This design was run with modified .lib files in place of the original ASAP7 PDK's. Gate delays, capacitances and power were changed (see the excerpt below), so these are not the results of the original ASAP7. The PDK's .lef, .gds and wire RC files are unchanged.

<file path="config.mk">
export PLATFORM = asap7
export DESIGN_NAME = scara_motion_sequencer
export DESIGN_NICKNAME = d
export VERILOG_FILES = /design/src/rtl/scara_motion_sequencer.sv
export SDC_FILE = /design/constraint.sdc
export NUM_CORES = 1
export LEC_CHECK = 0
export ABC_CLOCK_PERIOD_IN_PS = 1620
export BUFFER_PORTS_ARGS = -buffer_cell BUFx2_ASAP7_75t_R
export CAP_MARGIN = 20
export CORE_MARGIN = 1.2
export CORE_UTILIZATION = 63
export CORNER = TC
export CTS_CLUSTER_SIZE = 25
export DETAILED_ROUTE_END_ITERATION = 8
export HOLD_SLACK_MARGIN = 5.0
export PLACE_DENSITY_LB_ADDON = 0.25
export SYNTH_ARGS = -nofsm -noshare
export SYNTH_HDL_FRONTEND = slang
export SYNTH_SLANG_ARGS = --single-unit
export TC_NLDM_LIB_FILES = /design/modified/asap7sc7p5t_AO_RVT_TT_nldm_211120.lib /design/modified/asap7sc7p5t_INVBUF_RVT_TT_nldm_220122.lib /design/modified/asap7sc7p5t_OA_RVT_TT_nldm_211120.lib /design/modified/asap7sc7p5t_SIMPLE_RVT_TT_nldm_211120.lib /design/modified/asap7sc7p5t_SEQ_RVT_TT_nldm_220123.lib
</file>
<file path="constraint.sdc">
# times in ps, capacitances in fF
create_clock -name clk -period 1620 [get_ports clk]
set_clock_uncertainty 20 [all_clocks]
set_input_delay 243 -clock clk [delete_from_list [all_inputs] [get_ports clk]]
set_output_delay 243 -clock clk [all_outputs]
set_load 2 [all_outputs]
</file>
<file path="src/rtl/scara_motion_sequencer.sv">
// SCARA motion sequencer: a small command FIFO feeds absolute/relative moves, pen and
// dwell commands; moves are issued to the stepper driver as bursts capped at 2^STEP_W-1.
module scara_motion_sequencer #(
  parameter int NAXES   = 2,
  parameter int POS_W   = 13,
  parameter int STEP_W  = 8,
  parameter int DEPTH   = 4,
  parameter int DWELL_W = 16,
  parameter int HOME    = 402
) (
  input  logic                    clk,
  input  logic                    reset,
  input  logic                    cmd_valid,
  output logic                    cmd_ready,
  input  logic [1:0]              cmd_op,
  input  logic [NAXES*POS_W-1:0]  cmd_data,
  input  logic                    abort,
  output logic                    step_valid,
  input  logic                    step_ready,
  output logic [NAXES*STEP_W-1:0] steps,
  output logic [NAXES-1:0]        dir,
  output logic                    pen,
  output logic [NAXES*POS_W-1:0]  pos,
  output logic                    busy,
  output logic                    cmd_done
);
  localparam int DW = NAXES * POS_W;
  localparam int AW = (DEPTH > 1) ? $clog2(DEPTH) : 1;
  localparam logic [AW:0]    FULL     = (AW+1)'(DEPTH);
  localparam logic [POS_W:0] STEP_MAX = (POS_W+1)'((1 << STEP_W) - 1);

  typedef enum logic [1:0] {OP_ABS, OP_REL, OP_PEN, OP_DWELL} op_t;
  typedef enum logic [2:0] {IDLE, LOAD, ISSUE, DWELL, DONE} state_t;

  state_t             state;
  op_t                fifo_op   [DEPTH];
  logic [DW-1:0]      fifo_data [DEPTH];
  logic [AW-1:0]      wr_ptr, rd_ptr;
  logic [AW:0]        count;
  op_t                cur_op;
  logic [DW-1:0]      cur_data;
  logic [POS_W-1:0]   pos_q   [NAXES];
  logic [POS_W:0]     rem     [NAXES];
  logic [STEP_W-1:0]  steps_q [NAXES];
  logic [NAXES-1:0]   dir_q;
  logic [DWELL_W-1:0] dwell_cnt;

  logic [POS_W-1:0]   tgt         [NAXES];
  logic [POS_W:0]     diff        [NAXES];
  logic [POS_W:0]     load_rem    [NAXES];
  logic [STEP_W-1:0]  load_steps  [NAXES];
  logic [POS_W:0]     burst_rem   [NAXES];
  logic [STEP_W-1:0]  burst_steps [NAXES];
  logic [POS_W-1:0]   burst_pos   [NAXES];
  logic [NAXES-1:0]   load_dir;
  logic               load_any, burst_any;
  logic               push, pop;

  assign cmd_ready  = (count != FULL);
  assign push       = cmd_valid && cmd_ready && !abort;
  assign pop        = (state == IDLE) && (count != '0) && !abort;
  assign step_valid = (state == ISSUE);
  assign cmd_done   = (state == DONE);
  assign busy       = (state != IDLE) || (count != '0);
  assign dir        = dir_q;

  for (genvar k = 0; k < NAXES; k++) begin : g_pack
    assign pos[k*POS_W +: POS_W]    = pos_q[k];
    assign steps[k*STEP_W +: STEP_W] = steps_q[k];
  end

  function automatic logic [STEP_W-1:0] cap(input logic [POS_W:0] r);
    return (r > STEP_MAX) ? STEP_MAX[STEP_W-1:0] : r[STEP_W-1:0];
  endfunction

  // Differences are taken one bit wider than a position so |target - pos| never overflows.
  always_comb begin
    // NOTE: every combinational output gets a default first so no path can infer a latch.
    load_any  = 1'b0;
    burst_any = 1'b0;
    load_dir  = '0;
    for (int k = 0; k < NAXES; k++) begin
      tgt[k] = cur_data[k*POS_W +: POS_W];
      if (cur_op == OP_REL) tgt[k] = pos_q[k] + cur_data[k*POS_W +: POS_W];
      diff[k]        = {tgt[k][POS_W-1], tgt[k]} - {pos_q[k][POS_W-1], pos_q[k]};
      load_dir[k]    = !diff[k][POS_W] && (diff[k] != '0);
      load_rem[k]    = diff[k][POS_W] ? -diff[k] : diff[k];
      load_steps[k]  = cap(load_rem[k]);
      load_any       = load_any || (load_rem[k] != '0);
      burst_rem[k]   = rem[k] - (POS_W+1)'(steps_q[k]);
      burst_steps[k] = cap(burst_rem[k]);
      burst_any      = burst_any || (burst_rem[k] != '0);
      burst_pos[k]   = dir_q[k] ? pos_q[k] + POS_W'(steps_q[k])
                                : pos_q[k] - POS_W'(steps_q[k]);
    end
  end

  // NOTE: the storage array is not reset; count and pointers make stale entries unreachable.
  always_ff @(posedge clk) begin
    if (push) begin
      fifo_op[wr_ptr]   <= op_t'(cmd_op);
      fifo_data[wr_ptr] <= cmd_data;
    end
  end

  // NOTE: non-blocking assignments throughout, so every register sees pre-edge values.
  always_ff @(posedge clk) begin
    if (!reset) begin
      state     <= IDLE;
      wr_ptr    <= '0;
      rd_ptr    <= '0;
      count     <= '0;
      cur_op    <= OP_ABS;
      cur_data  <= '0;
      dir_q     <= '0;
      pen       <= 1'b0;
      dwell_cnt <= '0;
      for (int k = 0; k < NAXES; k++) begin
        pos_q[k]   <= POS_W'(HOME);
        rem[k]     <= '0;
        steps_q[k] <= '0;
      end
    end else if (abort) begin
      // A burst handshaken in the abort cycle is already on its way to the motors.
      if (step_valid && step_ready)
        for (int k = 0; k < NAXES; k++) pos_q[k] <= burst_pos[k];
      state  <= IDLE;
      wr_ptr <= '0;
      rd_ptr <= '0;
      count  <= '0;
    end else begin
      if (push) wr_ptr <= wr_ptr + 1'b1;
      if (pop)  rd_ptr <= rd_ptr + 1'b1;
      case ({push, pop})
        2'b10:   count <= count + 1'b1;
        2'b01:   count <= count - 1'b1;
        default: ;
      endcase

      case (state)
        IDLE: if (pop) begin
          cur_op   <= fifo_op[rd_ptr];
          cur_data <= fifo_data[rd_ptr];
          state    <= LOAD;
        end
        LOAD: case (cur_op)
          OP_ABS, OP_REL: begin
            for (int k = 0; k < NAXES; k++) begin
              rem[k]     <= load_rem[k];
              steps_q[k] <= load_steps[k];
            end
            dir_q <= load_dir;
            state <= load_any ? ISSUE : DONE;
          end
          OP_PEN: begin
            pen   <= cur_data[0];
            state <= DONE;
          end
          OP_DWELL: begin
            dwell_cnt <= cur_data[DWELL_W-1:0];
            state     <= (cur_data[DWELL_W-1:0] == '0) ? DONE : DWELL;
          end
        endcase
        ISSUE: if (step_ready) begin
          for (int k = 0; k < NAXES; k++) begin
            pos_q[k]   <= burst_pos[k];
            rem[k]     <= burst_rem[k];
            steps_q[k] <= burst_steps[k];
          end
          state <= burst_any ? ISSUE : DONE;
        end
        DWELL: begin
          dwell_cnt <= dwell_cnt - 1'b1;
          if (dwell_cnt == DWELL_W'(1)) state <= DONE;
        end
        DONE:    state <= IDLE;
        default: state <= IDLE;
      endcase
    end
  end
endmodule

</file>
<file path="asap7_excerpts/config.mk">
# Excerpt of asap7/config.mk
# A value set with ?= is a default, which the design's own settings replace.
export DONT_USE_CELLS          = *x1p*_ASAP7* *xp*_ASAP7*
export DONT_USE_CELLS          += SDF* ICG*
export IO_PLACER_H             ?= M4
export IO_PLACER_V             ?= M5
export MIN_ROUTING_LAYER       ?= M2
export MIN_CLK_ROUTING_LAYER   ?= M4
export MAX_ROUTING_LAYER       ?= M7
</file>
<file path="asap7_excerpts/tech.lef">
# Excerpt of asap7/lef/asap7_tech_1x_201209.lef
LAYER M1
  TYPE ROUTING ;
  DIRECTION VERTICAL ;
  PITCH 0.036 ;
  WIDTH 0.018 ;
END M1
LAYER M2
  TYPE ROUTING ;
  DIRECTION HORIZONTAL ;
  WIDTH 0.018 ;
  PITCH 0.045 0.036 ;
END M2
LAYER M3
  TYPE ROUTING ;
  DIRECTION VERTICAL ;
  PITCH 0.036 ;
  WIDTH 0.018 ;
END M3
LAYER M4
  TYPE ROUTING ;
  DIRECTION HORIZONTAL ;
  PITCH 0.048 ;
  WIDTH 0.024 ;
END M4
LAYER M5
  TYPE ROUTING ;
  DIRECTION VERTICAL ;
  PITCH 0.048 ;
  WIDTH 0.024 ;
END M5
LAYER M6
  TYPE ROUTING ;
  DIRECTION HORIZONTAL ;
  PITCH 0.064 ;
  WIDTH 0.032 ;
END M6
LAYER M7
  TYPE ROUTING ;
  DIRECTION VERTICAL ;
  PITCH 0.064 ;
  WIDTH 0.032 ;
  TYPE ROUTING ;
  DIRECTION VERTICAL ;
END M7
# Excerpt of asap7/lef/asap7sc7p5t_28_R_1x_220121a.lef
SITE asap7sc7p5t
  CLASS CORE ;
  SIZE 0.054 BY 0.270 ;
END asap7sc7p5t
</file>
<file path="asap7_excerpts/setRC.tcl">
# Excerpt of asap7/setRC.tcl
# Resistance in kohm and capacitance in fF, per um of wire. Final timing uses extracted values instead.
set_layer_rc -layer M2 -resistance 4.62311E-02 -capacitance 1.84542E-01
set_layer_rc -layer M3 -resistance 3.63251E-02 -capacitance 1.53955E-01
set_layer_rc -layer M4 -resistance 2.03083E-02 -capacitance 1.89434E-01
set_layer_rc -layer M5 -resistance 1.93005E-02 -capacitance 1.71593E-01
set_layer_rc -layer M6 -resistance 1.18619E-02 -capacitance 1.76146E-01
set_layer_rc -layer M7 -resistance 1.25311E-02 -capacitance 1.47030E-01
set_wire_rc -signal -resistance 3.23151E-02 -capacitance 1.73323E-01
set_wire_rc -clock -resistance 5.13971E-02 -capacitance 1.44549E-01
</file>
<file path="asap7_excerpts/modified/cells.lib">
/* Modified .lib (not the original ASAP7 values) */
/* An excerpt, not the whole library; the values are the modified ones that the flow read. Cells:
   for some kinds of gate, the type with the most total area after synthesis (run 1). Some cells of
   the worst setup path after layout (run 1) are included. Some of that path's arcs have their delay
   table, with only the index points near the path's slews and loads. Of an arc's conditions, only
   those that set its delay on the path are kept. The other tables are samples, cut to their first
   index points. All files have the units and conditions of the first. Other cells, attributes and
   tables are omitted. */
/* /design/modified/asap7sc7p5t_AO_RVT_TT_nldm_211120.lib (modified) */
library (asap7sc7p5t_AO_RVT_TT_nldm_211120) {
  delay_model : table_lookup;
  capacitive_load_unit (1,ff);
  leakage_power_unit : "1pW";
  time_unit : "1ps";
  voltage_unit : "1V";
  nom_voltage : 0.7;
  lu_table_template (delay_template_7x7_x1) {
    variable_1 : input_net_transition;
    variable_2 : total_output_net_capacitance;
  }
  power_lut_template (power_template_7x7_x1) {
    variable_1 : input_transition_time;
    variable_2 : total_output_net_capacitance;
  }
  cell (AO21x1_ASAP7_75t_R) {
    area : 0.08748;
    leakage_power () {
      value : 44.8932;
    }
    pin (Y) {
      direction : output;
      function : "(A1 * A2) + (B)";
      max_capacitance : 46.08;
      timing () {
        related_pin : "B";
        timing_sense : positive_unate;
        timing_type : combinational;
        when : "(!A1 * A2)";
        cell_rise (delay_template_7x7_x1) {
          index_1 ("40, 80");
          index_2 ("0.72, 1.44");
          values ( \
            "26.9292, 30.6769", \
            "33.6301, 37.471" \
          );
        }
      }
      internal_power () {
        related_pin : "B";
        when : "(!A1 * !A2)";
        rise_power (power_template_7x7_x1) {
          index_1 ("5, 10");
          index_2 ("0.72, 1.44");
          values ( \
            "0.162726, 0.169253", \
            "0.156028, 0.162187" \
          );
        }
      }
    }
    pin (A1) {
      direction : input;
      capacitance : 0.4337;
    }
    pin (A2) {
      direction : input;
      capacitance : 0.444616;
    }
    pin (B) {
      direction : input;
      capacitance : 0.445175;
    }
  }
}
/* /design/modified/asap7sc7p5t_INVBUF_RVT_TT_nldm_220122.lib (modified) */
library (asap7sc7p5t_INVBUF_RVT_TT_nldm_211120) {
  lu_table_template (delay_template_7x7_x1) {
    variable_1 : input_net_transition;
    variable_2 : total_output_net_capacitance;
  }
  cell (BUFx2_ASAP7_75t_R) {
    area : 0.0729;
    leakage_power () {
      value : 61.3917;
    }
    pin (Y) {
      direction : output;
      function : "A";
      max_capacitance : 92.16;
      timing () {
        related_pin : "A";
        timing_sense : positive_unate;
        timing_type : combinational;
        cell_rise (delay_template_7x7_x1) {
          index_1 ("5, 10");
          index_2 ("1.44, 2.88");
          values ( \
            "25.7086, 30.7421", \
            "28.4073, 33.3349" \
          );
        }
      }
    }
    pin (A) {
      direction : input;
      capacitance : 0.438109;
    }
  }
  cell (INVx1_ASAP7_75t_R) {
    area : 0.04374;
    leakage_power () {
      value : 40.927;
    }
    pin (Y) {
      direction : output;
      function : "!A";
      max_capacitance : 46.08;
      timing () {
        related_pin : "A";
        timing_sense : negative_unate;
        timing_type : combinational;
        cell_fall (delay_template_7x7_x1) {
          index_1 ("40, 80, 160, 320");
          index_2 ("0.72, 1.44, 2.88, 5.76, 11.52");
          values ( \
            "25.4765, 34.2194, 47.1997, 67.2941, 103.018", \
            "33.3264, 45.5384, 63.7375, 90.5136, 130.63", \
            "43.2355, 59.9787, 85.1818, 122.358, 176.888", \
            "54.9262, 77.7579, 112.483, 163.83, 239.382" \
          );
        }
      }
    }
    pin (A) {
      direction : input;
      capacitance : 0.526939;
    }
  }
}
/* /design/modified/asap7sc7p5t_OA_RVT_TT_nldm_211120.lib (modified) */
library (asap7sc7p5t_OA_RVT_TT_nldm_211120) {
  lu_table_template (delay_template_7x7_x1) {
    variable_1 : input_net_transition;
    variable_2 : total_output_net_capacitance;
  }
  cell (OA211x2_ASAP7_75t_R) {
    area : 0.11664;
    leakage_power () {
      value : 93.4831;
    }
    pin (Y) {
      direction : output;
      function : "(A1 * B * C) + (A2 * B * C)";
      max_capacitance : 92.16;
      timing () {
        related_pin : "A1";
        timing_sense : positive_unate;
        timing_type : combinational;
        cell_rise (delay_template_7x7_x1) {
          index_1 ("40, 80");
          index_2 ("1.44, 2.88");
          values ( \
            "60.5312, 67.466", \
            "74.5366, 81.5984" \
          );
        }
      }
    }
    pin (A1) {
      direction : input;
      capacitance : 0.375831;
    }
    pin (A2) {
      direction : input;
      capacitance : 0.398019;
    }
    pin (B) {
      direction : input;
      capacitance : 0.303235;
    }
    pin (C) {
      direction : input;
      capacitance : 0.31143;
    }
  }
}
/* /design/modified/asap7sc7p5t_SIMPLE_RVT_TT_nldm_211120.lib (modified) */
library (asap7sc7p5t_SIMPLE_RVT_TT_nldm_211120) {
  lu_table_template (delay_template_7x7_x1) {
    variable_1 : input_net_transition;
    variable_2 : total_output_net_capacitance;
  }
  power_lut_template (power_template_7x7_x1) {
    variable_1 : input_transition_time;
    variable_2 : total_output_net_capacitance;
  }
  cell (AND2x2_ASAP7_75t_R) {
    area : 0.08748;
    leakage_power () {
      value : 88.3737;
    }
    pin (Y) {
      direction : output;
      function : "(A * B)";
      max_capacitance : 92.16;
    }
    pin (A) {
      direction : input;
      capacitance : 0.343161;
    }
    pin (B) {
      direction : input;
      capacitance : 0.373689;
    }
  }
  cell (AND4x1_ASAP7_75t_R) {
    area : 0.10206;
    pin (Y) {
      direction : output;
      function : "(A * B * C * D)";
      max_capacitance : 46.08;
      timing () {
        related_pin : "B";
        timing_sense : positive_unate;
        timing_type : combinational;
        cell_rise (delay_template_7x7_x1) {
          index_1 ("10, 20, 40");
          index_2 ("1.44, 2.88, 5.76");
          values ( \
            "58.1339, 70.3521, 91.8902", \
            "61.9341, 74.1347, 95.6232", \
            "69.7011, 81.7026, 103.338" \
          );
        }
      }
    }
    pin (A) {
      direction : input;
      capacitance : 0.42218;
    }
    pin (B) {
      direction : input;
      capacitance : 0.39229;
    }
    pin (C) {
      direction : input;
      capacitance : 0.390006;
    }
    pin (D) {
      direction : input;
      capacitance : 0.403123;
    }
  }
  cell (FAx1_ASAP7_75t_R) {
    area : 0.20412;
    pin (CON) {
      direction : output;
      function : "(!A * !B) + (!A * !CI) + (!B * !CI)";
      max_capacitance : 46.08;
      timing () {
        related_pin : "CI";
        timing_sense : negative_unate;
        timing_type : combinational;
        when : "(!A * B)";
        cell_rise (delay_template_7x7_x1) {
          index_1 ("40, 80, 160");
          index_2 ("2.88, 5.76");
          values ( \
            "73.7966, 109.359", \
            "94.5514, 130.436", \
            "125.142, 170.733" \
          );
        }
      }
    }
    pin (SN) {
      direction : output;
      function : "(A * B * !CI) + (A * !B * CI) + (!A * B * CI) + (!A * !B * !CI)";
      max_capacitance : 46.08;
    }
    pin (A) {
      direction : input;
      capacitance : 1.22406;
    }
    pin (B) {
      direction : input;
      capacitance : 1.3378;
    }
    pin (CI) {
      direction : input;
      capacitance : 1.00129;
    }
  }
  cell (MAJx2_ASAP7_75t_R) {
    area : 0.13122;
    leakage_power () {
      value : 94.3877;
    }
    pin (Y) {
      direction : output;
      function : "(A * B) + (A * C) + (B * C)";
      max_capacitance : 92.16;
    }
    pin (A) {
      direction : input;
      capacitance : 0.400404;
    }
    pin (B) {
      direction : input;
      capacitance : 0.755566;
    }
    pin (C) {
      direction : input;
      capacitance : 0.642537;
    }
  }
  cell (NAND2x1_ASAP7_75t_R) {
    area : 0.08748;
    leakage_power () {
      value : 37.4066;
    }
    pin (Y) {
      direction : output;
      function : "(!A) + (!B)";
      max_capacitance : 46.08;
      timing () {
        related_pin : "B";
        timing_sense : negative_unate;
        timing_type : combinational;
        cell_rise (delay_template_7x7_x1) {
          index_1 ("40, 80");
          index_2 ("0.72, 1.44, 2.88");
          values ( \
            "33.2409, 42.098, 55.8872", \
            "45.1655, 57.4025, 76.0828" \
          );
        }
      }
    }
    pin (A) {
      direction : input;
      capacitance : 0.92087;
    }
    pin (B) {
      direction : input;
      capacitance : 0.921008;
    }
  }
  cell (NOR2x1_ASAP7_75t_R) {
    area : 0.08748;
    leakage_power () {
      value : 49.2377;
    }
    pin (Y) {
      direction : output;
      function : "(!A * !B)";
      max_capacitance : 46.08;
      timing () {
        related_pin : "A";
        timing_sense : negative_unate;
        timing_type : combinational;
        cell_rise (delay_template_7x7_x1) {
          index_1 ("5, 10");
          index_2 ("0.72, 1.44");
          values ( \
            "13.9592, 18.179", \
            "16.2207, 20.4739" \
          );
        }
      }
    }
    pin (A) {
      direction : input;
      capacitance : 0.710966;
    }
    pin (B) {
      direction : input;
      capacitance : 0.722198;
    }
  }
  cell (OR3x1_ASAP7_75t_R) {
    area : 0.08748;
    leakage_power () {
      value : 72.1141;
    }
    pin (Y) {
      direction : output;
      function : "(A) + (B) + (C)";
      max_capacitance : 46.08;
      timing () {
        related_pin : "B";
        timing_sense : positive_unate;
        timing_type : combinational;
        cell_rise (delay_template_7x7_x1) {
          index_1 ("20, 40, 80");
          index_2 ("0.72, 1.44, 2.88, 5.76");
          values ( \
            "34.9612, 40.7702, 51.7773, 73.3459", \
            "42.7659, 48.633, 59.7409, 81.3732", \
            "53.1982, 59.1143, 70.1887, 91.7532" \
          );
        }
      }
    }
    pin (A) {
      direction : input;
      capacitance : 0.390396;
    }
    pin (B) {
      direction : input;
      capacitance : 0.365021;
    }
    pin (C) {
      direction : input;
      capacitance : 0.36521;
    }
  }
  cell (XNOR2x2_ASAP7_75t_R) {
    area : 0.16038;
    leakage_power () {
      value : 158.48;
    }
    pin (Y) {
      direction : output;
      function : "(A * B) + (!A * !B)";
      max_capacitance : 92.16;
      timing () {
        related_pin : "A";
        timing_sense : positive_unate;
        timing_type : combinational;
        when : "B";
        cell_rise (delay_template_7x7_x1) {
          index_1 ("5, 10, 20");
          index_2 ("1.44, 2.88");
          values ( \
            "27.4832, 32.1214", \
            "28.9323, 33.5699", \
            "31.7538, 36.376" \
          );
        }
      }
      internal_power () {
        related_pin : "B";
        when : "!A";
        rise_power (power_template_7x7_x1) {
          index_1 ("5, 10");
          index_2 ("1.44, 2.88");
          values ( \
            "0.734536, 0.746293", \
            "0.728598, 0.739868" \
          );
        }
      }
    }
    pin (A) {
      direction : input;
      capacitance : 0.729491;
    }
    pin (B) {
      direction : input;
      capacitance : 0.705261;
    }
  }
}
/* /design/modified/asap7sc7p5t_SEQ_RVT_TT_nldm_220123.lib (modified) */
library (asap7sc7p5t_SEQ_RVT_TT_nldm_220123) {
  lu_table_template (delay_template_7x7) {
    variable_1 : input_net_transition;
    variable_2 : total_output_net_capacitance;
  }
  power_lut_template (passive_power_template_7x1) {
    variable_1 : input_transition_time;
  }
  cell (DFFHQNx1_ASAP7_75t_R) {
    area : 0.2916;
    leakage_power () {
      value : 163.113;
    }
    pin (QN) {
      direction : output;
      function : "IQN";
      max_capacitance : 46.08;
      timing () {
        related_pin : "CLK";
        timing_sense : non_unate;
        timing_type : rising_edge;
        cell_rise (delay_template_7x7) {
          index_1 ("10, 20, 40");
          index_2 ("2.88, 5.76, 11.52");
          values ( \
            "68.1849, 82.9543, 109.189", \
            "71.8021, 86.5728, 112.807", \
            "77.8058, 92.5717, 118.821" \
          );
        }
      }
    }
    pin (CLK) {
      direction : input;
      capacitance : 0.479483;
      internal_power () {
        when : "(!D * !QN)";
        fall_power (passive_power_template_7x1) {
          index_1 ("5, 10, 20");
          values ( \
            "0.786157, 0.781455, 0.773373" \
          );
        }
      }
    }
    pin (D) {
      direction : input;
      capacitance : 0.56441;
    }
    ff (IQN,IQNN) {
      clocked_on : "CLK";
      next_state : "!D";
    }
  }
}
</file>
# results with the modified .lib
======== Word level (Yosys, flattened, before mapping) ========
Memories as Yosys holds them, arrays and structs flattened. A register that Yosys moved wholly into a read port is not among the register bits.
Index checks and enable logic that the tools add are counted.
storage, ports and cells
  memory bits (writable) .................. 182
  flip-flop bits (word level) ............. 29
  memories kept ........................... 5
  output and inout bits ................... 49
  bits of input ports ..................... 33
memories
  name       depth  width  rd ports  clocked after Yosys merged registers in  wr ports  line  RTL
  fifo_data  4      26     1         1                                        1         37    logic [DW-1:0] fifo_data [DEPTH];
  rem        2      14     2         0                                        2         43    logic [POS_W:0] rem [NAXES];
  pos_q      2      13     2         0                                        2         42    logic [POS_W-1:0] pos_q [NAXES];
  steps_q    2      8      2         0                                        2         44    logic [STEP_W-1:0] steps_q [NAXES];
  fifo_op    4      2      1         1                                        1         36    op_t fifo_op [DEPTH];
operators by class
  magnitude comparators ................... 4
  reductions and logical operators ........ 35
  muxes and demuxes ....................... 50
  bitwise logic cells ..................... 14
  equal/unequal tests ..................... 15
  add/subtract/negate cells ............... 17
operator list
  operator                                             count
  2-to-1 mux 13 bit                                    8
  2-to-1 mux 14 bit                                    6
  nonzero test 14 bit                                  6
  2-to-1 mux 8 bit                                     8
  > comparator 14 x 8 -> 1 bit, second input constant  4
  one-hot mux 16 bit (2 select lines)                  1
  negator 14 bit                                       2
  subtractor 13 x 13 -> 14 bit                         2
  subtractor 14 x 8 -> 14 bit                          2
  adder 13 bit                                         2
  adder 13 x 8 -> 13 bit                               2
  subtractor 13 x 8 -> 13 bit                          2
  2-to-1 mux 3 bit                                     6
  2-to-1 mux 1 bit                                     17
  == test 16 x 1 -> 1 bit, second input constant       1
  zero test 16 bit                                     1
  2-to-1 mux 16 bit                                    1
  subtractor 16 x 1 -> 16 bit, second input constant   1
  AND reduction 3 bit                                  5
  OR 1 bit                                             12
  one-hot mux 3 bit (4 select lines)                   1
  one-hot mux 3 bit (3 select lines)                   1
  logical AND 1 bit                                    7
  == test 2 bit, second input constant                 3
  other kinds (19)                                     34

======== Logic depth before layout (Yosys ltp) ========
Gate-level depths: netlist (run 1).
  depth after elaboration ................. 10
  gate-level depth with buffers ........... 26
  gate-level depth less buffers ........... 20

======== Worst setup path after synthesis (run 1) ========
Ideal clock, no wire load.
  kind .................................... register to register
  from .................................... reg cur_op[0] (read register of fifo_op)
  to ...................................... reg state[2]
  data required time ...................... 1,578.0 ps
  cell stages (with the launch flop) ...... 26
  path buffers ............................ 5
  clock period less this slack ............ 1,404.0 ps
  arrival ................................. 1,362.0 ps
  setup time .............................. 22.0 ps
  path slack .............................. 216.0 ps
  cells stage by stage .................... DFFHQNx1 -> INVx1 -> AND2x2 -> BUFx2 -> BUFx2 -> BUFx2 -> BUFx2 -> XNOR2x2 -> AND2x2 -> FAx1 -> INVx1 -> FAx1 -> INVx1 -> NAND2x1 -> AO21x1 -> AND4x1 -> OA211x2 -> OA31x2 -> OR3x1 -> AND5x1 -> AND4x1 -> AND2x2 -> AND5x1 -> OA211x2 -> OA211x2 -> BUFx3
on the way
  cells in the longest elaborated chain, start to end .. 10
  elaborated cells on any way between the ends .. 19
RTL lines
  item                                  line     RTL
  start: declaration                    40       op_t cur_op;
  == test 2 x 1 -> 1 bit                84, 146
  2-to-1 mux 13 bit                     84       if (cur_op == OP_REL) tgt[k] = pos_q[k] + cur_data[k*POS_W +: POS_W];
  subtractor 13 x 13 -> 14 bit          85       diff[k] = {tgt[k][POS_W-1], tgt[k]} - {pos_q[k][POS_W-1], pos_q[k]};
  negator 14 bit                        87       load_rem[k] = diff[k][POS_W] ? -diff[k] : diff[k];
  2-to-1 mux 14 bit                     87
  nonzero test 14 bit                   89       load_any = load_any || (load_rem[k] != '0);
  logical OR 1 bit                      89
  2-to-1 mux 3 bit                      153      state <= load_any ? ISSUE : DONE;
  one-hot mux 3 bit (3 select lines) *  146      LOAD: case (cur_op)
  one-hot mux 3 bit (4 select lines) *  140      case (state)
  end signal: assignment                153
  end signal: assignment                161      state <= (cur_data[DWELL_W-1:0] == '0) ? DONE : DWELL;
  end signal: assignment                170      state <= burst_any ? ISSUE : DONE;
  end: declaration                      35       state_t state;
Mark *: on every way between the ends. The rest lies on a longest branch, timed or not.
A chain may end at the register's enable or synchronous reset.

======== Use of the excerpt's cells after synthesis (run 1) ========
instances and area
  cell type                      count  total area (um2)
  DFFHQNx1                       239    69.692
  XNOR2x2                        131    21.010
  AO21x1                         221    19.333
  NOR2x1                         166    14.522
  NAND2x1                        154    13.472
  BUFx2                          181    13.195
  OA211x2                        103    12.014
  INVx1                          190    8.311
  AND2x2                         92     8.048
  OR3x1                          65     5.686
  MAJx2                          40     5.249
  AND4x1                         43     4.389
  FAx1                           16     3.266
  types not in the excerpt (27)  518    65.450
  total                          2,159  263.636

======== Worst setup path after layout (run 1), arc by arc ========
Extracted parasitics: loads include the wires, and delays are computed at the effective capacitance, not at the whole load.
launch
  kind .................................... register to register
  launch clock arrival .................... 152.3 ps
arc by arc
  cell type  arc        transitions   wire delay to the input (ps)  input slew (ps)  fanout  load capacitance (fF)  arc delay (ps)
  DFFHQNx1   CLK -> QN  rise -> rise  0.0                           21.7             7       5.52                   85.5
  INVx1      A -> Y     rise -> fall  0.7                           67.3             3       3.30                   62.0
  FAx1       A -> CON   fall -> rise  0.2                           72.6             2       1.47                   66.7
  FAx1       CON -> SN  rise -> fall  0.0                           83.9             1       0.42                   33.4
  AND3x1     C -> Y     fall -> fall  0.0                           49.1             3       1.95                   56.5
  OR2x2      A -> Y     fall -> fall  0.1                           33.0             1       1.55                   57.4
  FAx1       B -> CON   fall -> rise  0.1                           22.3             1       0.72                   40.6
  INVx1      A -> Y     rise -> fall  0.1                           69.1             1       1.04                   36.2
  FAx1       CI -> CON  fall -> rise  0.1                           41.3             6       4.26                   91.5
  INVx1      A -> Y     rise -> fall  0.2                           152.8            1       0.96                   47.8
  NAND2x1    B -> Y     fall -> rise  0.0                           60.7             2       1.53                   51.0
  AO21x1     B -> Y     rise -> rise  0.1                           73.6             1       0.45                   31.1
  AND4x1     B -> Y     rise -> rise  0.0                           13.0             4       2.57                   68.8
  OA211x2    A1 -> Y    rise -> rise  0.2                           53.9             2       1.20                   64.2
  OA31x2     A2 -> Y    rise -> rise  0.1                           24.3             3       2.12                   56.1
  OR3x1      B -> Y     rise -> rise  0.1                           29.7             2       1.48                   44.8
  AND5x1     A -> Y     rise -> rise  0.1                           31.3             5       2.98                   87.6
  AND4x1     C -> Y     rise -> rise  0.2                           62.9             6       4.14                   96.1
  AND2x2     B -> Y     rise -> rise  0.4                           79.9             3       1.49                   63.0
  AND5x1     E -> Y     rise -> rise  0.1                           24.2             2       2.18                   85.8
  OA211x2    A2 -> Y    rise -> rise  0.5                           51.1             1       0.58                   58.9
  OA211x2    A2 -> Y    rise -> rise  0.0                           19.4             1       0.78                   46.6
end of the path
  arrival ................................. 1,487.3 ps
  data required time ...................... 1,736.9 ps
  path slack .............................. 249.5 ps

# results with the modified .lib
==> results of run 1 <==
## Yosys cell counts (30+ instances only)
| master | number |
|---|---|
| AND2x2 | 92 |
| AND3x1 | 75 |
| XNOR2x2 | 131 |
| OR3x1 | 65 |
| XOR2x2 | 30 |
| NAND2x1 | 154 |
| AO21x1 | 221 |
| OR2x2 | 33 |
| AOI21x1 | 48 |
| MAJx2 | 40 |
| OA211x2 | 103 |
| BUFx2 | 181 |
| NOR2x1 | 166 |
| AND4x1 | 43 |
| INVx1 | 190 |
| OA21x2 | 101 |
| DFFHQNx1 | 239 |
## state kept, by name, indices dropped and copies added, names as in the netlist, 3 cells and up
signal,count
dwell_cnt,16
cur_data,26
count,3
pos_q,26
rem,28
fifo_op,8
fifo_data,104
steps_q,16
state,3
## worst register-to-register path: stages, from the launching register on
cell and delay [ps]:
DFFHQNx1 86, INVx1 63, FAx1 100, AND3x1 57, OR2x2 57, FAx1 41, INVx1 36, FAx1 92
INVx1 48, NAND2x1 51, AO21x1 31, AND4x1 69, OA211x2 64, OA31x2 56, OR3x1 45, AND5x1 88
AND4x1 96, AND2x2 63, AND5x1 86, OA211x2 59, OA211x2 47
## power groups by stage
| stage | clock network [W] | logic (W) | registers (W) |
|---|---|---|---|
| 2_1_floorplan | 0 | 0.000169 | 0.000296 |
| 5_1_grt | 0.000266 | 0.000188 | 0.000291 |
| 3_3_place_gp | 0 | 0.000178 | 0.000299 |
| 3_5_place_dp | 0 | 0.000180 | 0.000300 |
| 4_1_cts | 0.000259 | 0.000181 | 0.000290 |
| 6_report | 0.000258 | 0.000181 | 0.000290 |
## per-stage QoR
| step | hold slack, ps | area (um2) | power [W] | setup slack, ps | instances |
|---|---|---|---|---|---|
| after global routing | 47.0 | 271 | 0.000745 | 189 | 2285 |
| after floorplan | 36.9 | 264 | 0.000465 | 216 | 2159 |
| final | 44.2 | 271 | 0.000729 | 250 | 2285 |
| after global placement | 38.8 | 262 | 0.000478 | 286 | 2223 |
| after detailed placement | 43.8 | 262 | 0.000480 | 255 | 2223 |
| after CTS | 44.1 | 271 | 0.000730 | 256 | 2285 |
## metal layers
layer,up-vias,wire (um),part of all wire,global-route usage
M5,2,111,0.021,0.0234
M7,-,0,0,0
M1,7336,-,-,-
M4,112,500,0.094,0.0246
M6,0,0,0,0
M3,1027,2590,0.49,0.239
M2,10400,2100,0.40,0.288
## layout make-up
cell class / instances / area share
Sequential cell: 239 / 0.257
Clock inverter: 6 / 0.00269
Inverter: 190 / 0.0308
Multi-Input combinational cell: 1545 / 0.635
Tap cell: 150 / 0.0161
Timing Repair Buffer: 99 / 0.0276
Clock buffer: 56 / 0.0302
## cells in the final DEF (no fill, tap or decap), types with 65 or more instances in the layout
cell type,Yosys,routed
INVx1,190,189
BUFx2,181,81
AND2x2,92,92
OA211x2,103,103
NOR2x1,166,166
AND3x1,75,75
NAND2x1,154,154
AO21x1,221,221
XNOR2x2,131,131
OR3x1,65,65
DFFHQNx1,239,238
OA21x2,101,101
## cells by family (layout without fill, tap and decap cells)
logic type / count (synthesis) / count (layout)
adders and majority gates: 56 / 56
xor gates and xnor gates: 161 / 161
DFF: 239 / 239
AOI/OAI and AO/OA: 633 / 633
and+or+nand+nor: 695 / 695
buffers and inverters: 375 / 351
## worst max path at each step
stage	startpoint	end	cells past startpoint
6_report	pos_q[0][1]	state[2]	20
5_1_grt	pos_q[0][1]	state[2]	20
4_1_cts	pos_q[0][1]	state[2]	20
3_5_place_dp	pos_q[0][1]	state[2]	20
3_3_place_gp	pos_q[0][1]	state[2]	20
2_1_floorplan	cur_op[0]	state[2]	25
==> run metrics, run 1 <==
outcome completed; Sw Share 0.194; Hold Path Depth 1; cells resized by post-CTS repair 0; max-slew violations 0; GRT Util Overall 0.119; Sink Count 239; I/O pin count 82; WL/cell 2.32 um; iteration-0 DRC count of the detailed router 476; # fillers 2242; Initial Utilization 0.638; Sum Neg Setup Slack 0 ps; CP max stage cell FAx1; first-pass GRT wire length 8.35 mm; CP required 1737 ps; synthesized area 264 um2; R2R cell count 20; # DRC 0; post-layout util 0.655; fin nets 2161; main combinational cell family by area after synthesis compound AO/OA/AOI/OAI gates; CTS Buffer Depth 3; sequential share of power 0.398; Hold Path End rem[0][18]; share of the synthesized area in the top cell type 0.264; vias in the first global route 16800; combinational fraction of design power 0.249; crit end category flop; Hold Startpoint rem[0][18]; Startpoint Class flop; Int Power 0.000587 W; Setup CP Type reg2reg; r2r endpoint state[2]; Lkg Pwr 151 nW; CP Cell Sequence INVx1 > FAx1 > AND3x1 > OR2x2 > FAx1 > INVx1 > FAx1 > INVx1 > NAND2x1 > AO21x1 > AND4x1 > OA211x2 > OA31x2 > OR3x1 > AND5x1 > AND4x1 > AND2x2 > AND5x1 > OA211x2 > OA211x2; global route overflow 0; leading area contributor after synthesis DFFHQNx1; Die X 22.9 um; routability congestion estimate 0.585; post-synthesis async set-or-reset flop share 0; post-synthesis xor/xnor area fraction 0.0979; Compound-Gate Fraction of Synth Area 0.279; min Tclk post-route 1370 ps; Tightest Pin Transition 250 ps; Peak supply drop 0.00122 V; Multi-input gate area 172 um2; simple-gate share of the synthesized area 0.243; crit share post-route 0.846; vias per inst 8.25; reg2reg setup slack 250 ps; Post-CTS Setup Bufs 0; vias 18900; share of cells above drive strength 1 0.350; Cell Rows 75; part of the power in the clock network 0.353; Max-Cap Viols 0; CTS tree built; Rel. slew slack 0.218; Final Hold Fails 0; pin count of the biggest net entering global routing 59; Synth cell types 40; number of buffers added on ports 81; CP bufs+invs 3; sw power 0.000141 W; r2r startpoint pos_q[0][1]; Detailed Routing Iterations Pass 1 4; Core Footprint 413 um2; register area 69.7 um2; register area share after synthesis 0.264; cts bufs inserted 37; prevailing post-synth register cell DFFHQNx1; critical path arrival 1487 ps; H-tree levels 2; Fmax achieved 730 MHz; Hold Buf Count CTS 0; Ant. Diodes 0; RSZ-0062 raised after global routing no; Gate Count Post-Synth 2159; CP max stage delay 100 ps; adder and majority gate portion of the synthesized area 0.0323; chip height 22.9 um; clk slew on worst S/H paths 22 ps; Synthesized Nets 2208; Hold Path Class reg2reg; FF+latch count, synth 239; cell family with most CP delay simple AND/OR/NAND/NOR gates; warnings from Yosys 1; total length of routed wires 5.30 mm; Root Buffer BUFx4; setup violation total in the final timing report 0; clock latency on the worst-skew pair 155 ps; Antenna Nets Post-Route 0; P&R area growth vs syn 2.73%; crit-path max FO 7; top post-synthesis cells by area DFFHQNx1 (26%), XNOR2x2 (8.0%), AO21x1 (7.3%), NOR2x1 (5.5%), NAND2x1 (5.1%); Die Area 522 um2; DP HPWL 3.86 mm; PwrDens 2690 nW/um2; Post-Syn Area per Cell 0.122 um2
(Power assumes the default switching activity.)
==> inputs of run 2 (changes only) <==
--- a/config.mk
+++ b/config.mk
@@ -5,7 +5,7 @@
 export SDC_FILE = /design/constraint.sdc
 export NUM_CORES = 1
 export LEC_CHECK = 0
-export ABC_CLOCK_PERIOD_IN_PS = 1620
+export ABC_CLOCK_PERIOD_IN_PS = 1290
 export BUFFER_PORTS_ARGS = -buffer_cell BUFx2_ASAP7_75t_R
 export CAP_MARGIN = 20
 export CORE_MARGIN = 1.2
==> constraint.sdc (replaced) <==
# times in ps, capacitances in fF
create_clock -name clk -period 1290 [get_ports clk]
set_clock_uncertainty 20 [all_clocks]
set_input_delay 193.5 -clock clk [delete_from_list [all_inputs] [get_ports clk]]
set_output_delay 193.5 -clock clk [all_outputs]
set_load 2 [all_outputs]
# results with the modified .lib
==> run metrics, run 2 (synthesized netlist as in run 1, its figures left out) <==
sequential share of power 0.391 (-0.007); combinational fraction of design power 0.245 (-0.004); Setup CP Type reg2reg; sw power 0.000178 W (+26%); vias in the first global route 16900 (+0.54%); CP Cell Sequence INVx1 > FAx1 > AND3x1 > OR2x2 > FAx1 > INVx1 > FAx1 > INVx1 > NAND2x1 > AO21x1 > AND4x1 > OA211x2 > OA31x2 > OR3x1 > AND5x2 > AND4x2 > AND2x4 > AND5x1 > OA211x2 > OA211x2; max FFs per register 104 (unchanged); Sink Count 239 (unchanged); RSZ-0062 raised after global routing no; register with the most flip-flops fifo_data; r2r endpoint state[2]; M2 usage 0.289 (+0.00121); crit end category flop; DP HPWL 3.83 mm (-0.64%); vias per inst 8.23 (-0.32%); Die X 22.9 um (unchanged); cts bufs inserted 37 (unchanged); min Tclk post-route 1241 ps (-129 ps); M4 Use GR 0.0267 (+0.00212); Top Usage Layer GRT M2; WL/cell 2.31 um (-0.37%); Max-Cap Viols 0 (unchanged); Hold Path Class reg2reg; iteration-0 DRC count of the detailed router 622 (+31%); CTS Buffer Depth 3 (unchanged); number of buffers added on ports 81 (unchanged); share of cells above drive strength 1 0.354 (+0.00385); Worst path depth 20 (unchanged); CP max stage cell FAx1; Sw Share 0.191 (-0.00280); clk slew on worst S/H paths 21 ps (about the same); pin count of the biggest net entering global routing 65 (+10%); R2R cell count 20 (unchanged); critical path arrival 1360 ps (-128 ps); # fillers 2215 (-1.2%); H-tree levels 2 (unchanged); max-slew violations 0 (unchanged); Final Hold Fails 0 (unchanged); most frequent cells in the layout DFFHQNx1 (237), AO21x1 (221), INVx1 (187), NOR2x1 (166), NAND2x1 (154); Rel. slew slack 0.209 (-0.00936); crit-path max FO 6 (-1); clock latency on the worst-skew pair 157 ps (+2 ps); GRT Util Overall 0.119 (+0.000334); Cell Rows 75 (unchanged); Tightest Pin Transition 253 ps (+3.00 ps); setup violation total in the final timing report 0 (unchanged); CP required 1409 ps (-328 ps); Antenna Nets Post-Route 0 (unchanged); # DRC 0 (unchanged); Peak supply drop 0.00147 V (+21%); crit share post-route 0.962 (+0.116); chip height 22.9 um (unchanged); Die Area 522 um2 (unchanged); Regs by FF count fifo_data (104), rem (28); Startpoint Class flop; crit path capture state[2]; Sum Neg Setup Slack 0 ps (unchanged); global route overflow 0 (unchanged); CP max stage delay 96 ps (-4 ps); I/O pin count 82 (unchanged); Detailed Routing Iterations Pass 1 4 (unchanged); Setup crit start cur_data[1]; outcome completed; GR Layer Usage M3 0.240 (+0.000280); vias 18800 (-0.10%); Fmax achieved 806 MHz (+10%); cell family with most CP delay simple AND/OR/NAND/NOR gates; Int Power 0.000753 W (+28%); fin nets 2164 (+0.14%); Lkg Pwr 152 nW (+0.64%); Ant. Diodes 0 (unchanged); total length of routed wires 5.29 mm (-0.15%); PwrDens 3430 nW/um2 (+27%); Core Footprint 413 um2 (unchanged); Root Buffer BUFx4; r2r startpoint cur_data[1]; reg2reg setup slack 49 ps (-201 ps); post-layout util 0.657 (+0.00212); part of the power in the clock network 0.364 (+0.011); CP bufs+invs 3 (unchanged); Initial Utilization 0.638 (unchanged); first-pass GRT wire length 8.39 mm (+0.48%); Post-CTS Setup Bufs 0 (unchanged); P&R area growth vs syn 3.06%; Pwr Total 0.000931 W (+28%); CTS tree built; commonest non-fill, non-tap cell in the layout DFFHQNx1; routability congestion estimate 0.595 (+1.8%)
## run 2: cell types whose count changed in the layout (fill, tap and decap cells not counted), sizes merged
cell / previous run / this run
BUF: 155 / 163
INV: 195 / 193
CKINVDC: 1 / 0
## run 2: power groups by stage
stage / clock, W / sequential, W / combinational (W)
6_report: 0.000339 / 0.000364 / 0.000228
5_1_grt: 0.000350 / 0.000366 / 0.000237
4_1_cts: 0.000340 / 0.000364 / 0.000227
3_5_place_dp: 0 / 0.000376 / 0.000227
3_3_place_gp: 0 / 0.000376 / 0.000225
2_1_floorplan: 0 / 0.000372 / 0.000214
## run 2: repair_timing
action,CTS,global route
hold buffers,0,0
resized for setup,0,1
setup endpoints to repair,0,1
## run 2: worst min path at each step
stage	slack [ps]	end	start	depth (start not counted)
3_5_place_dp	39	rem[0][16]	rem[0][16]	1
3_3_place_gp	39	rem[0][16]	rem[0][16]	1
2_1_floorplan	37	rem[0][16]	rem[0][16]	1
6_report	40	rem[0][16]	rem[0][16]	1
5_1_grt	39	fifo_data[1][8]	cmd_data[8]	2
4_1_cts	39	rem[0][16]	rem[0][16]	1
## run 2: through the flow
step	cells	hold WS, ps	instance area [um2]	setup slack (ps)
2_1_floorplan	2159	36.9	264	1.82
3_3_place_gp	2226	38.9	263	62.0
3_5_place_dp	2226	38.8	263	46.0
4_1_cts	2290	39.0	272	44.7
5_1_grt	2290	39.3	272	6.70
6_report	2290	39.8	272	48.9
## run 2: worst reg2reg max path, stage by stage, from the launching register on
cell and delay (ps):
DFFHQNx1 71, INVx1 41, FAx1 96, AND3x1 56, OR2x2 57, FAx1 40
INVx1 38, FAx1 56, INVx1 36, NAND2x1 48, AO21x1 31, AND4x1 67
OA211x2 65, OA31x2 56, OR3x1 49, AND5x2 73, AND4x2 88, AND2x4 47
AND5x1 84, OA211x2 61, OA211x2 47
## run 2: routing by layer
layer	wire (um)	share of wire	vias to the layer above
M1	-	-	7344
M2	2090	0.40	10300
M3	2560	0.48	1095
M4	543	0.10	101
M5	99	0.019	0
M6	0	0	0
M7	0	0	-
## run 2: layout make-up
class / count / area [um2] / share of cell area
Sequential cell: 239 / 69.7 / 0.257
Tap cell: 150 / 4.37 / 0.0161
Clock buffer: 61 / 8.76 / 0.0322
Inverter: 190 / 8.40 / 0.0309
Clock inverter: 3 / 0.321 / 0.00118
Multi-Input combinational cell: 1545 / 172 / 0.634
Timing Repair Buffer: 102 / 7.80 / 0.0287
